### config.mk
export PLATFORM = ihp-sg13g2
export DESIGN_NAME = shiftregist_sipo_rx
export DESIGN_NICKNAME = d
export VERILOG_FILES = /design/src/rtl/shiftregist_sipo_rx.sv
export SDC_FILE = /design/constraint.sdc
export NUM_CORES = 1
export LEC_CHECK = 0
export ABC_CLOCK_PERIOD_IN_PS = 1900
export BUFFER_PORTS_ARGS = -buffer_cell sg13g2_buf_1
export CAP_MARGIN = 0
export CORE_AREA = 20 20 83 86
export CTS_BUF_LIST = sg13g2_buf_8
export DETAILED_ROUTE_END_ITERATION = 12
export DIE_AREA = 0 0 103 106
export PLACE_DENSITY = 0.55
export RECOVER_POWER = 50
export SLEW_MARGIN = 25
export SYNTH_ARGS = -nofsm -noshare
export SYNTH_HDL_FRONTEND = slang
export SYNTH_SLANG_ARGS = --single-unit
### constraint.sdc
create_clock -name clk -period 1.9 [get_ports clk]
set_input_delay 0.19 -clock clk [delete_from_list [all_inputs] [get_ports clk]]
set_output_delay 0.19 -clock clk [all_outputs]
set_load 0.02 [all_outputs]
### src/rtl/shiftregist_sipo_rx.sv
// rtl/shiftregist_sipo_rx.sv - serial-in parallel-out receiver with valid/ready word output
module shiftregist_sipo_rx #(
    parameter int WIDTH = 4
) (
    input  logic             clk,
    input  logic             rst,
    input  logic             sin,
    input  logic             sin_valid,
    input  logic             sin_start,
    output logic [WIDTH-1:0] dout,
    output logic             dout_valid,
    input  logic             dout_ready,
    output logic             busy,
    output logic             overrun,
    input  logic             ovr_clr
);

    localparam int            CW   = $clog2(WIDTH);
    localparam logic [CW-1:0] LAST = CW'(WIDTH - 1);

    typedef enum logic {
        IDLE,
        SHIFT
    } state_t;

    state_t           state;
    logic [WIDTH-2:0] sr;
    logic [CW-1:0]    cnt;

    logic [WIDTH-1:0] word;
    logic             complete;
    logic             accept;
    logic             drop;

    // The completing bit never enters sr; it is merged straight into the word.
    always_comb begin
        word     = {sr, sin};
        complete = (state == SHIFT) && sin_valid && !sin_start && (cnt == LAST);
        accept   = complete && (!dout_valid || dout_ready);
        drop     = complete && dout_valid && !dout_ready;
    end

    always_ff @(posedge clk or negedge rst) begin
        if (!rst) begin
            state      <= IDLE;
            sr         <= '0;
            cnt        <= '0;
            busy       <= 1'b0;
            dout       <= '0;
            dout_valid <= 1'b0;
            overrun    <= 1'b0;
        end else begin
            case (state)
                IDLE: begin
                    if (sin_valid && sin_start) begin
                        sr    <= (WIDTH-1)'(sin);
                        cnt   <= CW'(1);
                        state <= SHIFT;
                        busy  <= 1'b1;
                    end
                end
                SHIFT: begin
                    if (sin_valid) begin
                        if (sin_start) begin
                            sr  <= (WIDTH-1)'(sin);
                            cnt <= CW'(1);
                        end else if (cnt == LAST) begin
                            cnt   <= '0;
                            state <= IDLE;
                            busy  <= 1'b0;
                        end else begin
                            sr  <= word[WIDTH-2:0];
                            cnt <= cnt + CW'(1);
                        end
                    end
                end
                default: begin
                    state <= IDLE;
                    busy  <= 1'b0;
                end
            endcase

            if (accept) begin
                dout       <= word;
                dout_valid <= 1'b1;
            end else if (dout_valid && dout_ready) begin
                dout_valid <= 1'b0;
            end

            // A drop in the same cycle as a clear must still be reported.
            if (drop) begin
                overrun <= 1'b1;
            end else if (ovr_clr) begin
                overrun <= 1'b0;
            end
        end
    end

endmodule

# --- After elaboration in Yosys (flattened, before gate mapping) ---
# Cells that the tools add are included.
word_totals:
  ff_bits: 13
  inputBits: 7
  output_inout_bits: 7
  elab_cells: 56
classes:
  addsub: 1
  eq_ne: 6
  muxes: 24
  bitwise: 1
  reduce_logical: 17
ops:
  columns: ["cell", "count"]
  rows:
  - ["$mux 1", 12]
  - ["$mux 3", 4]
  - ["$logic_and 1x1->1", 8]
  - ["$mux 2", 4]
  - ["$ne 2x2->1 const B", 3]
  - ["$pmux 3 s2", 1]
  - ["$pmux 1 s2", 2]
  - ["$pmux 2 s2", 1]
  - ["$reduce_and 4->1", 1]
  - ["$reduce_bool 2->1", 2]
  - ["$logic_not 1->1", 3]
  - ["$ne 3x3->1 const B", 1]
  - ["$reduce_and 3->1", 1]
  - ["$add 2x1->2 const B", 1]
  - ["$eq 2x2->1 const B", 1]
  - ["$ne 2x1->1 const B", 1]
  - ["$reduce_and 2->1", 1]
  - ["$logic_or 1x1->1", 1]
  - ["$not 1->1", 1]

# --- Logic depth before layout (Yosys ltp) ---
# Gate-level depths: netlist (run 1).
logic_depth:
  word_depth: 6
  mapped_depth: 3
  depth_no_buf: 3

# --- Least setup slack after synthesis (run 1) ---
# No wires, ideal clock.
synth_timing:
  path_type: "reg2reg"
  startpoint: "reg state"
  endpoint: "reg dout[0]"
  setup_ps: 119
  t_arrival_ps: 748
  required_time_ps: 1781
  slack_ps: 1033
  path_stages_with_launch: 4
  path_buffers: 0
  synth_period_minus_slack_ps: 867
  path_cell_list: "dfrbpq_1 and2_2 nand4_1 mux2_1"
synth_via:
  elab_chain_len: 4
synth_rtl:
  columns: ["item", "line_no", "text"]
  rows:
  - ["start, declared", "26", "state_t state;"]
  - ["start signal, assigned", "45", "state <= IDLE;"]
  - ["start signal, assigned", "58", "state <= SHIFT;"]
  - ["start signal, assigned", "69", "state <= IDLE;"]
  - ["$logic_and 1x1->1 (3 in series)", "38", "complete = (state == SHIFT) && sin_valid && !sin_start && (cnt == LAST);"]
  - ["$logic_and 1x1->1", "39", "accept = complete && (!dout_valid || dout_ready);"]
  - ["end signal, assigned", "84", "dout <= word;"]
  - ["end, declared", "10", "output logic [WIDTH-1:0] dout,"]
# No other way between the ends.
# A chain may end at the register's enable or synchronous reset.

# --- Final worst setup path (run 1) ---
layout_timing:
  startpoint: "reg state"
  endpoint: "reg dout[2]"
# Same word-level chain as after synthesis.

==> flow_summary.ini, run 1 <==
[power_and_ir_drop]
powerDensity_mw_per_mm2 = 776
p_leak_nw = 168
ir_drop_mv = 2.80

[clock_tree]
clock_latency_ns = 0.13
cts_buffers = 3
cts-root-buf = buf_8
cts_setup_buffers = 0
clock_path_buffers = 2
cts_hold_buf = 0
clk_pin_slew_ns = 0.03
cts_resized = 0
clock_sinks = 13
htreeDepth = 1
cts_tree = built

[sta]
hold_viol = 0
tightestPinTransition_ns = 0.295
skew_ns = 0.000244
drv_fanout = 0
setup_viol = 0
fin_ws_ns = 0.907
relSlewSlack = 0.882
rsz0062_at_grt = false
fmax_ghz = 1.01
fin_tns_setup_ns = 0
fin_crit_ns = 0.993
maxSlewViolCount = 0
fin_crit_sh = 0.523

[detailed_routing]
first_iter_violations = 28
routed_wl_um = 1510
vias_per_cell = 5.59
antenna_left = 0
wl_per_cell_um = 22.8
vias = 369
drc = 0
dr.pass1.iters = 2

[synth]
synth_comb_area_leader = simple AND/OR/NAND/NOR gates
synth.area.mux_share = 0.141
syn_inst = 48
synth_area_mm2 = 0.00103
synth_area_leaders = dfrbpq_1, mux2_1, o21ai_1
ys_ff_latch = 13
synth.avg_cell_area_um2 = 21.4
ys_types = 16
seq_area_frac_synth = 0.619
yosys.area.top_type_share = 0.619
synth_top_cell_by_area = dfrbpq_1
synth_nets = 55
synth-xor-area-share = 0
synth-warning-count = 1
synth_compound_area_frac = 0.0687
synthSimpleGateAreaFrac = 0.155

[setup_path]
start_kind = flop
crit_path_top_delay_cell = nand4_1
r2r_start = state
cp.depth = 3
cp.arrival_ns = 1.00
slowest_delay_ns = 0.29
path_delay_family = simple AND/OR/NAND/NOR gates
path_buf_inv = 0
path_cells = and2_1 > nand4_1 > mux2_1
reg2reg_to = dout[2]
reg2reg_depth = 3
crit_required_ns = 1.91
r2r_slack_ns = 0.91
end_kind = flop
path_max_fanout = 6
path_class = flop to flop

[run_status]
status = completed

[final_layout]
nNetsFinal = 74
diodes = 0
synthToLayoutAreaGrowth_pct = 17.1
post_route_cells_drive_above_1_share = 0.0758
fillerInstances = 241
multiInputGateArea_um2 = 374
regArea_um2 = 637

[min_path]
hp-start = ovr_clr
hold_path_class = input port to flop
min_path_cells = 3
hold_path_end = overrun

[global_route]
grt_pass1_wl_um = 2440
first_global_vias = 407
grt_antenna_before_repair = 0
overflow = 0
grtUsageTotal = 0.0219
grt_max_degree = 9

[floorplan]
dieHeight_um = 106
num_rows = 16
start_util = 0.273
ios = 14
core_area_mm2 = 0.00377
tapCellCount = 0
die_w_um = 103
die_area_mm2 = 0.0109

[placed_design]
gp_congestion = 0.518
dpl.hpwl_um = 1230
pre_cts_slack_ns = 0.809
port_buffers = 13

[run]
drv_cap = 0
==> metal layers <==
metal / vias up / GRT usage / routed length (µm)
Metal3: 0 / 0.0415 / 855
Metal2: 158 / 0.0464 / 651
Metal5: - / 0 / 0
Metal4: 0 / 0 / 0
Metal1: 211 / - / -
==> cell usage after synthesis, drive strengths merged <==
master and count:
a22oi 2, and2 4, nand4 1, mux2 8, nor2 1, a21o 1, dfrbpq 13, inv 3
nand2 3, nand3 2, nor2b 2, o21ai 4, nand2b 4
==> worst max path at each step <==
stage / from / slack, ns / end
after floorplan: state / 1.03 / dout[0]
after global placement: sin_valid / 0.83 / dout[2]
after detailed placement: sin_valid / 0.81 / dout[0]
after CTS: state / 0.92 / dout[0]
after global routing: state / 0.82 / dout[0]
final: state / 0.91 / dout[2]
==> power by group <==
part           total, mW  internal (mW)  switching [mW]
sequential         0.562          0.514          0.0478
clock              0.180          0.118          0.0619
combinational      0.193          0.101          0.0916
total              0.935          0.733           0.201
==> placed cells by master, fill, tap and decap left out, types with 2 or more instances in the layout <==
| master | instances |
|---|---|
| a22oi_1 | 2 |
| and2_1 | 4 |
| buf_1 | 14 |
| buf_8 | 3 |
| dfrbpq_1 | 13 |
| inv_1 | 4 |
| mux2_1 | 8 |
| nand2_1 | 3 |
| nand2b_1 | 3 |
| nand3_1 | 2 |
| o21ai_1 | 4 |
==> metrics by stage <==
step,utilization,power (mW),cell area [µm²],hold WS [ns],std cells
after global routing,0.319,0.980,1200,0.263,66
after detailed placement,0.300,0.766,1130,0.284,62
after floorplan,-,0.700,1030,0.271,48
after global placement,0.300,0.763,1130,0.279,62
after CTS,0.320,0.946,1210,0.251,66
final,0.319,0.935,1200,0.251,66
==> worst register-to-register path, stage delays in order (launching register included) <==
cell      delay, ns
dfrbpq_1       0.23
and2_1         0.16
nand4_1        0.29
mux2_1         0.20
==> state kept, by name (all words and copies together) (netlist names) <==
name / flops
state: 1
dout: 4
dout_valid: 1
sr: 3
overrun: 1
busy: 1
cnt: 2
==> final cells by class <==
type | instances | share of cell area
inverter | 3 | 0.0136
multi-input combinational | 32 | 0.310
clock buffer | 3 | 0.0587
timing repair buffer | 14 | 0.0843
sequential | 13 | 0.529
clock inverter | 1 | 0.00452
==> cells by family after synthesis <==
kind of cell | after synthesis
and+or+nand+nor | 17
AOI/OAI and AO/OA | 7
muxes | 8
DFF | 13
buffers and inverters | 3
No activity file was read; power rests on OpenSTA's default activity.
==> run 2, diff against run 1 <==
--- a/config.mk
+++ b/config.mk
@@ -5,14 +5,15 @@
 export SDC_FILE = /design/constraint.sdc
 export NUM_CORES = 1
 export LEC_CHECK = 0
-export ABC_CLOCK_PERIOD_IN_PS = 1900
+export ABC_AREA = 1
+export ABC_CLOCK_PERIOD_IN_PS = 900
 export BUFFER_PORTS_ARGS = -buffer_cell sg13g2_buf_1
 export CAP_MARGIN = 0
 export CORE_AREA = 20 20 83 86
 export CTS_BUF_LIST = sg13g2_buf_8
 export DETAILED_ROUTE_END_ITERATION = 12
 export DIE_AREA = 0 0 103 106
-export PLACE_DENSITY = 0.55
+export PLACE_DENSITY = 0.58
 export RECOVER_POWER = 50
 export SLEW_MARGIN = 25
 export SYNTH_ARGS = -nofsm -noshare
==> constraint.sdc (replaced) <==
create_clock -name clk -period 0.9 [get_ports clk]
set_input_delay 0.09 -clock clk [delete_from_list [all_inputs] [get_ports clk]]
set_output_delay 0.09 -clock clk [all_outputs]
set_load 0.02 [all_outputs]
==> run 2 against run 1 <==
  * Synthesized cell count increased by 35%
  * Combinational power increased by 110%
  * Hold slack got worse by 0.14 ns
  * Via count increased by 32%
  * Die area unchanged
  * Non-clock buffer count increased by 3
  * Register-to-register slack got worse by 0.78 ns
  * Largest cell class unchanged
  * Highest routed layer is now Metal4
==> flow_summary.ini, run 2 <==
[setup_path]
end_kind = flop
path_class = flop to flop
start_kind = flop
path_max_fanout = 5
crit_required_ns = 0.91
cp.arrival_ns = 0.79

[final_layout]
post_route_cells_drive_above_1_share = 0.105
reg.largest.list = dout: 4 flops, sr: 3 flops, cnt: 2 flops
regArea_um2 = 637
diodes = 0
fillerInstances = 256
multiInputGateArea_um2 = 410
final_cell_mix = nand2_1, buf_1, dfrbpq_1
design_area_mm2 = 0.00128
synthToLayoutAreaGrowth_pct = 19.3
layout_commonest_cell = nand2_1
instances_no_fill = 86
nNetsFinal = 94
utilization = 0.339
largest_register = dout
largest_register_ffs = 4

[detailed_routing]
vias_per_cell = 5.67
drc = 0
first_iter_violations = 17
antenna_left = 0
wl_per_cell_um = 21.2
dr.pass1.iters = 2
vias = 488
routed_wl_um = 1820

[placed_design]
place_area_mm2 = 0.00119
port_buffers = 13
pre_cts_slack_ns = 0.0890
dp.cells = 81
dpl.hpwl_um = 1410
gp_congestion = 0.481

[sta]
fin_tns_setup_ns = 0
hold_viol = 0
setup_viol = 0
fmax_ghz = 1.29
fin_crit_sh = 0.863
tightestPinTransition_ns = 0.229
rsz0062_at_grt = false
skew_ns = 0.00240
maxSlewViolCount = 0
relSlewSlack = 0.909
fin_ws_ns = 0.123
fin_crit_ns = 0.777
drv_fanout = 0

[power_and_ir_drop]
p_leak_nw = 161
ir_drop_mv = 8.00
powerDensity_mw_per_mm2 = 1530

[synth]
synth_nets = 72
seq_area_frac_synth = 0.593
synth_commonest_cells = nand2_1, dfrbpq_1, nand3_1, o21ai_1, inv_1
synth_top_cell_by_area = dfrbpq_1
syn_inst = 65
synth_area_mm2 = 0.00107
ys_ff_latch = 13
synth.most_common_cell = nand2_1
ys_types = 14
synth-warning-count = 1
synthFlopType = dfrbpq_1
synth_area_leaders = dfrbpq_1, nand2_1, nand3_1
synth.avg_cell_area_um2 = 16.5
yosys.area.top_type_share = 0.593

[floorplan]
start_util = 0.285
die_w_um = 103
num_rows = 16
die_area_mm2 = 0.0109
tapCellCount = 0
ios = 14
core_area_mm2 = 0.00377
dieHeight_um = 106

[run]
drv_cap = 0

[clock_tree]
cts_resized = 0
clock_path_buffers = 2
cts_buffers = 3
cts-root-buf = buf_8
clk_pin_slew_ns = 0.03
clock_sinks = 13
clock_latency_ns = 0.13
htreeDepth = 1
cts_tree = built

[run_status]
status = completed

[min_path]
hold_path_class = input port to flop

[global_route]
grtUsageTotal = 0.0265
grt_max_degree = 9
overflow = 0
first_global_vias = 522
grt_pass1_wl_um = 3040
grt_antenna_before_repair = 0
-- run 2: final timing paths --
| check | from | end | slack (ns) | cells past startpoint |
|---|---|---|---|---|
| max | cnt[0] | dout[2] | 0.12 | 6 |
| min | ovr_clr | overrun | 0.11 | 2 |
| max reg2reg | cnt[0] | dout[2] | 0.12 | 6 |
| min reg2reg | dout[0] | dout[0] | 0.28 | 2 |
| max in group asynchronous | rst | sr[1] | 0.35 | 2 |
| min in group asynchronous | rst | dout[2] | 0.32 | 1 |
-- run 2: worst max-delay path, cell delays in order, from the launching register on --
cell      delay, ns
dfrbpq_1       0.21
nand2_2        0.08
nor2b_2        0.08
nand3_1        0.11
buf_4          0.11
nand2_1        0.04
nand2_1        0.04
-- run 2: power breakdown --
group / switching, mW / internal, mW
combinational: 0.250 / 0.161
sequential: 0.0817 / 1.08
clock: 0.137 / 0.249
-- run 2: logic make-up (layout without fill, tap and decap cells) --
| logic type | after synthesis | in the layout | synth area share |
|---|---|---|---|
| AND/OR/NAND/NOR | 40 | 40 | 0.323 |
| flip-flops | 13 | 13 | 0.593 |
| buffers and inverters | 5 | 26 | 0.0253 |
| AO/OA/AOI/OAI | 7 | 7 | 0.0591 |
-- run 2: layout make-up --
cell class / count / share of cell area
sequential: 13 / 0.497
clock inverter: 1 / 0.00425
clock buffer: 3 / 0.0552
multi-input combinational: 47 / 0.320
inverter: 5 / 0.0212
timing repair buffer: 17 / 0.102
-- run 2: what timing repair did --
| item | 4_1_cts | 5_1_grt |
|---|---|---|
| hold buffers | 0 | 0 |
| setup endpoints to repair | 0 | 4 |
| setup buffers | 0 | 1 |
-- run 2: routing by layer --
metal / global-route usage / part of all wire / up-vias / wire (µm)
Metal5: 0 / 0 / - / 0
Metal3: 0.0464 / 0.48 / 3 / 881
Metal4: 0 / 0.0049 / 0 / 9
Metal1: - / - / 269 / -
Metal2: 0.0616 / 0.51 / 216 / 934
-- run 2: through the flow --
| stage | total power [mW] | hold WS (ns) |
|---|---|---|
| global route | 2.07 | 0.131 |
| finish | 1.96 | 0.112 |
| detailed placement | 1.58 | 0.242 |
| CTS | 1.97 | 0.108 |
| global placement | 1.58 | 0.242 |
| floorplan | 1.44 | 0.171 |
==> run 3, diff against run 2 <==
--- a/config.mk
+++ b/config.mk
@@ -13,6 +13,7 @@
 export CTS_BUF_LIST = sg13g2_buf_8
 export DETAILED_ROUTE_END_ITERATION = 12
 export DIE_AREA = 0 0 103 106
+export GPL_TIMING_DRIVEN = 0
 export PLACE_DENSITY = 0.58
 export RECOVER_POWER = 50
 export SLEW_MARGIN = 25
==> run 3 against run 2 <==
  * First-iteration DRC count is 100% higher
  * Via count is 2.9% lower
  * Global-route usage is 0.067 points higher
  * Utilization is 0.19 points lower
  * Total power is 0.11% higher
  * Critical endpoint is now dout[1]
  * Final area is 0.57% lower
==> flow_summary.ini, run 3 (synthesized netlist as in run 2, its figures left out) <==
[floorplan]
die_w_um = 103
tapCellCount = 0
ios = 14
core_area_mm2 = 0.00377
dieHeight_um = 106
num_rows = 16
die_area_mm2 = 0.0109
start_util = 0.285

[final_layout]
largest_register = dout
layout_commonest_cell = nand2_1
final_cell_mix = nand2_1, buf_1, dfrbpq_1
utilization = 0.338
largest_register_ffs = 4
post_route_cells_drive_above_1_share = 0.106
diodes = 0
synthToLayoutAreaGrowth_pct = 18.6
reg.largest.list = dout: 4 flops, sr: 3 flops, cnt: 2 flops
nNetsFinal = 93

[clock_tree]
clock_sinks = 13
cts_setup_buffers = 0
htreeDepth = 1
cts_buffers = 3
cts_tree = built
cts_resized = 0
clock_path_buffers = 2
cts-root-buf = buf_8
cts_hold_buf = 0
clk_pin_slew_ns = 0.03
clock_latency_ns = 0.13

[detailed_routing]
wl_metal4_um = 18
vias = 474
first_iter_violations = 34
wl_metal2_um = 896
antenna_left = 0
routed_wl_um = 1820
vias_per_cell = 5.58
drc = 0
wl_per_cell_um = 21.5
dr.pass1.iters = 4
dr_wl_metal3_um = 909

[setup_path]
crit_required_ns = 0.91
cp.arrival_ns = 0.83
path_class = flop to flop
r2r_start = cnt[0]
end_kind = flop
path_max_fanout = 6
reg2reg_to = dout[1]
reg2reg_depth = 6
start_kind = flop
r2r_slack_ns = 0.08

[run_status]
status = completed

[power_and_ir_drop]
powerDensity_mw_per_mm2 = 1540
finalPower_mw = 1.96
p_leak_nw = 161
ir_drop_mv = 12.9

[placed_design]
dpl.hpwl_um = 1420
gp_congestion = 0.480
port_buffers = 13

[sta]
tightestPinTransition_ns = 0.230
hold_ws_ns = 0.107
setup_viol = 0
hold_viol = 0
maxSlewViolCount = 0
fin_crit_ns = 0.818
skew_ns = 0.00422
relSlewSlack = 0.908
fmax_ghz = 1.22
drv_fanout = 0
fin_crit_sh = 0.909

[min_path]
hp-start = ovr_clr
hold_path_end = overrun
min_path_cells = 2
hold_path_class = input port to flop

[global_route]
overflow = 0
grt_antenna_before_repair = 0
grt_max_degree = 9
grtUsageTotal = 0.0272
grt_pass1_wl_um = 3040
first_global_vias = 507

[run]
drv_cap = 0
==> run 3: cell count changes in the layout (fill, tap and decap cells not counted), sizes merged <==
cell,change
buf,-1
==> run 3: through the flow <==
step	area [µm²]	cells	setup TNS (ns)	worst slack [ns]
global placement	1170	78	0	0.0754
detailed placement	1180	80	0	0.0640
global route	1270	85	-0.0193	-0.00740
floorplan	1070	65	0	0.178
CTS	1260	84	0	0.0366
finish	1270	85	0	0.0819
==> run 3: layout make-up <==
type | count | area, µm²
clock buffer | 3 | 70.8
inverter | 5 | 27.2
clock inverter | 1 | 5.44
multi-input combinational | 47 | 410
sequential | 13 | 637
timing repair buffer | 16 | 123
fill | 250 | 2500
==> run 3: per-layer routing <==
metal	up-vias	share of wire	track usage
Metal5	-	0	0
Metal4	0	0.0099	0
Metal3	4	0.50	0.0497
Metal2	206	0.49	0.0602
Metal1	264	-	-
==> run 3: report_power, final <==
part,internal [mW],switching [mW]
registers,1.08,0.0827
clock network,0.249,0.140
logic,0.157,0.252
==> run 3: worst max path at each step <==
stage / start / end / slack [ns] / cells past startpoint
2_1_floorplan: cnt[0] / dout[0] / 0.18 / 5
3_3_place_gp: cnt[0] / dout[2] / 0.08 / 5
3_5_place_dp: cnt[0] / dout[0] / 0.06 / 5
4_1_cts: cnt[0] / dout[2] / 0.04 / 5
5_1_grt: cnt[0] / dout[2] / -0.007 / 6
6_report: cnt[0] / dout[1] / 0.08 / 6
==> run 3: critical path, stage by stage (launching register included) <==
cell and delay (ns):
dfrbpq_1 0.21, nand2_2 0.08, nor2b_2 0.12, nand3_1 0.11, buf_4 0.10, nand2_1 0.03
nand2_1 0.04
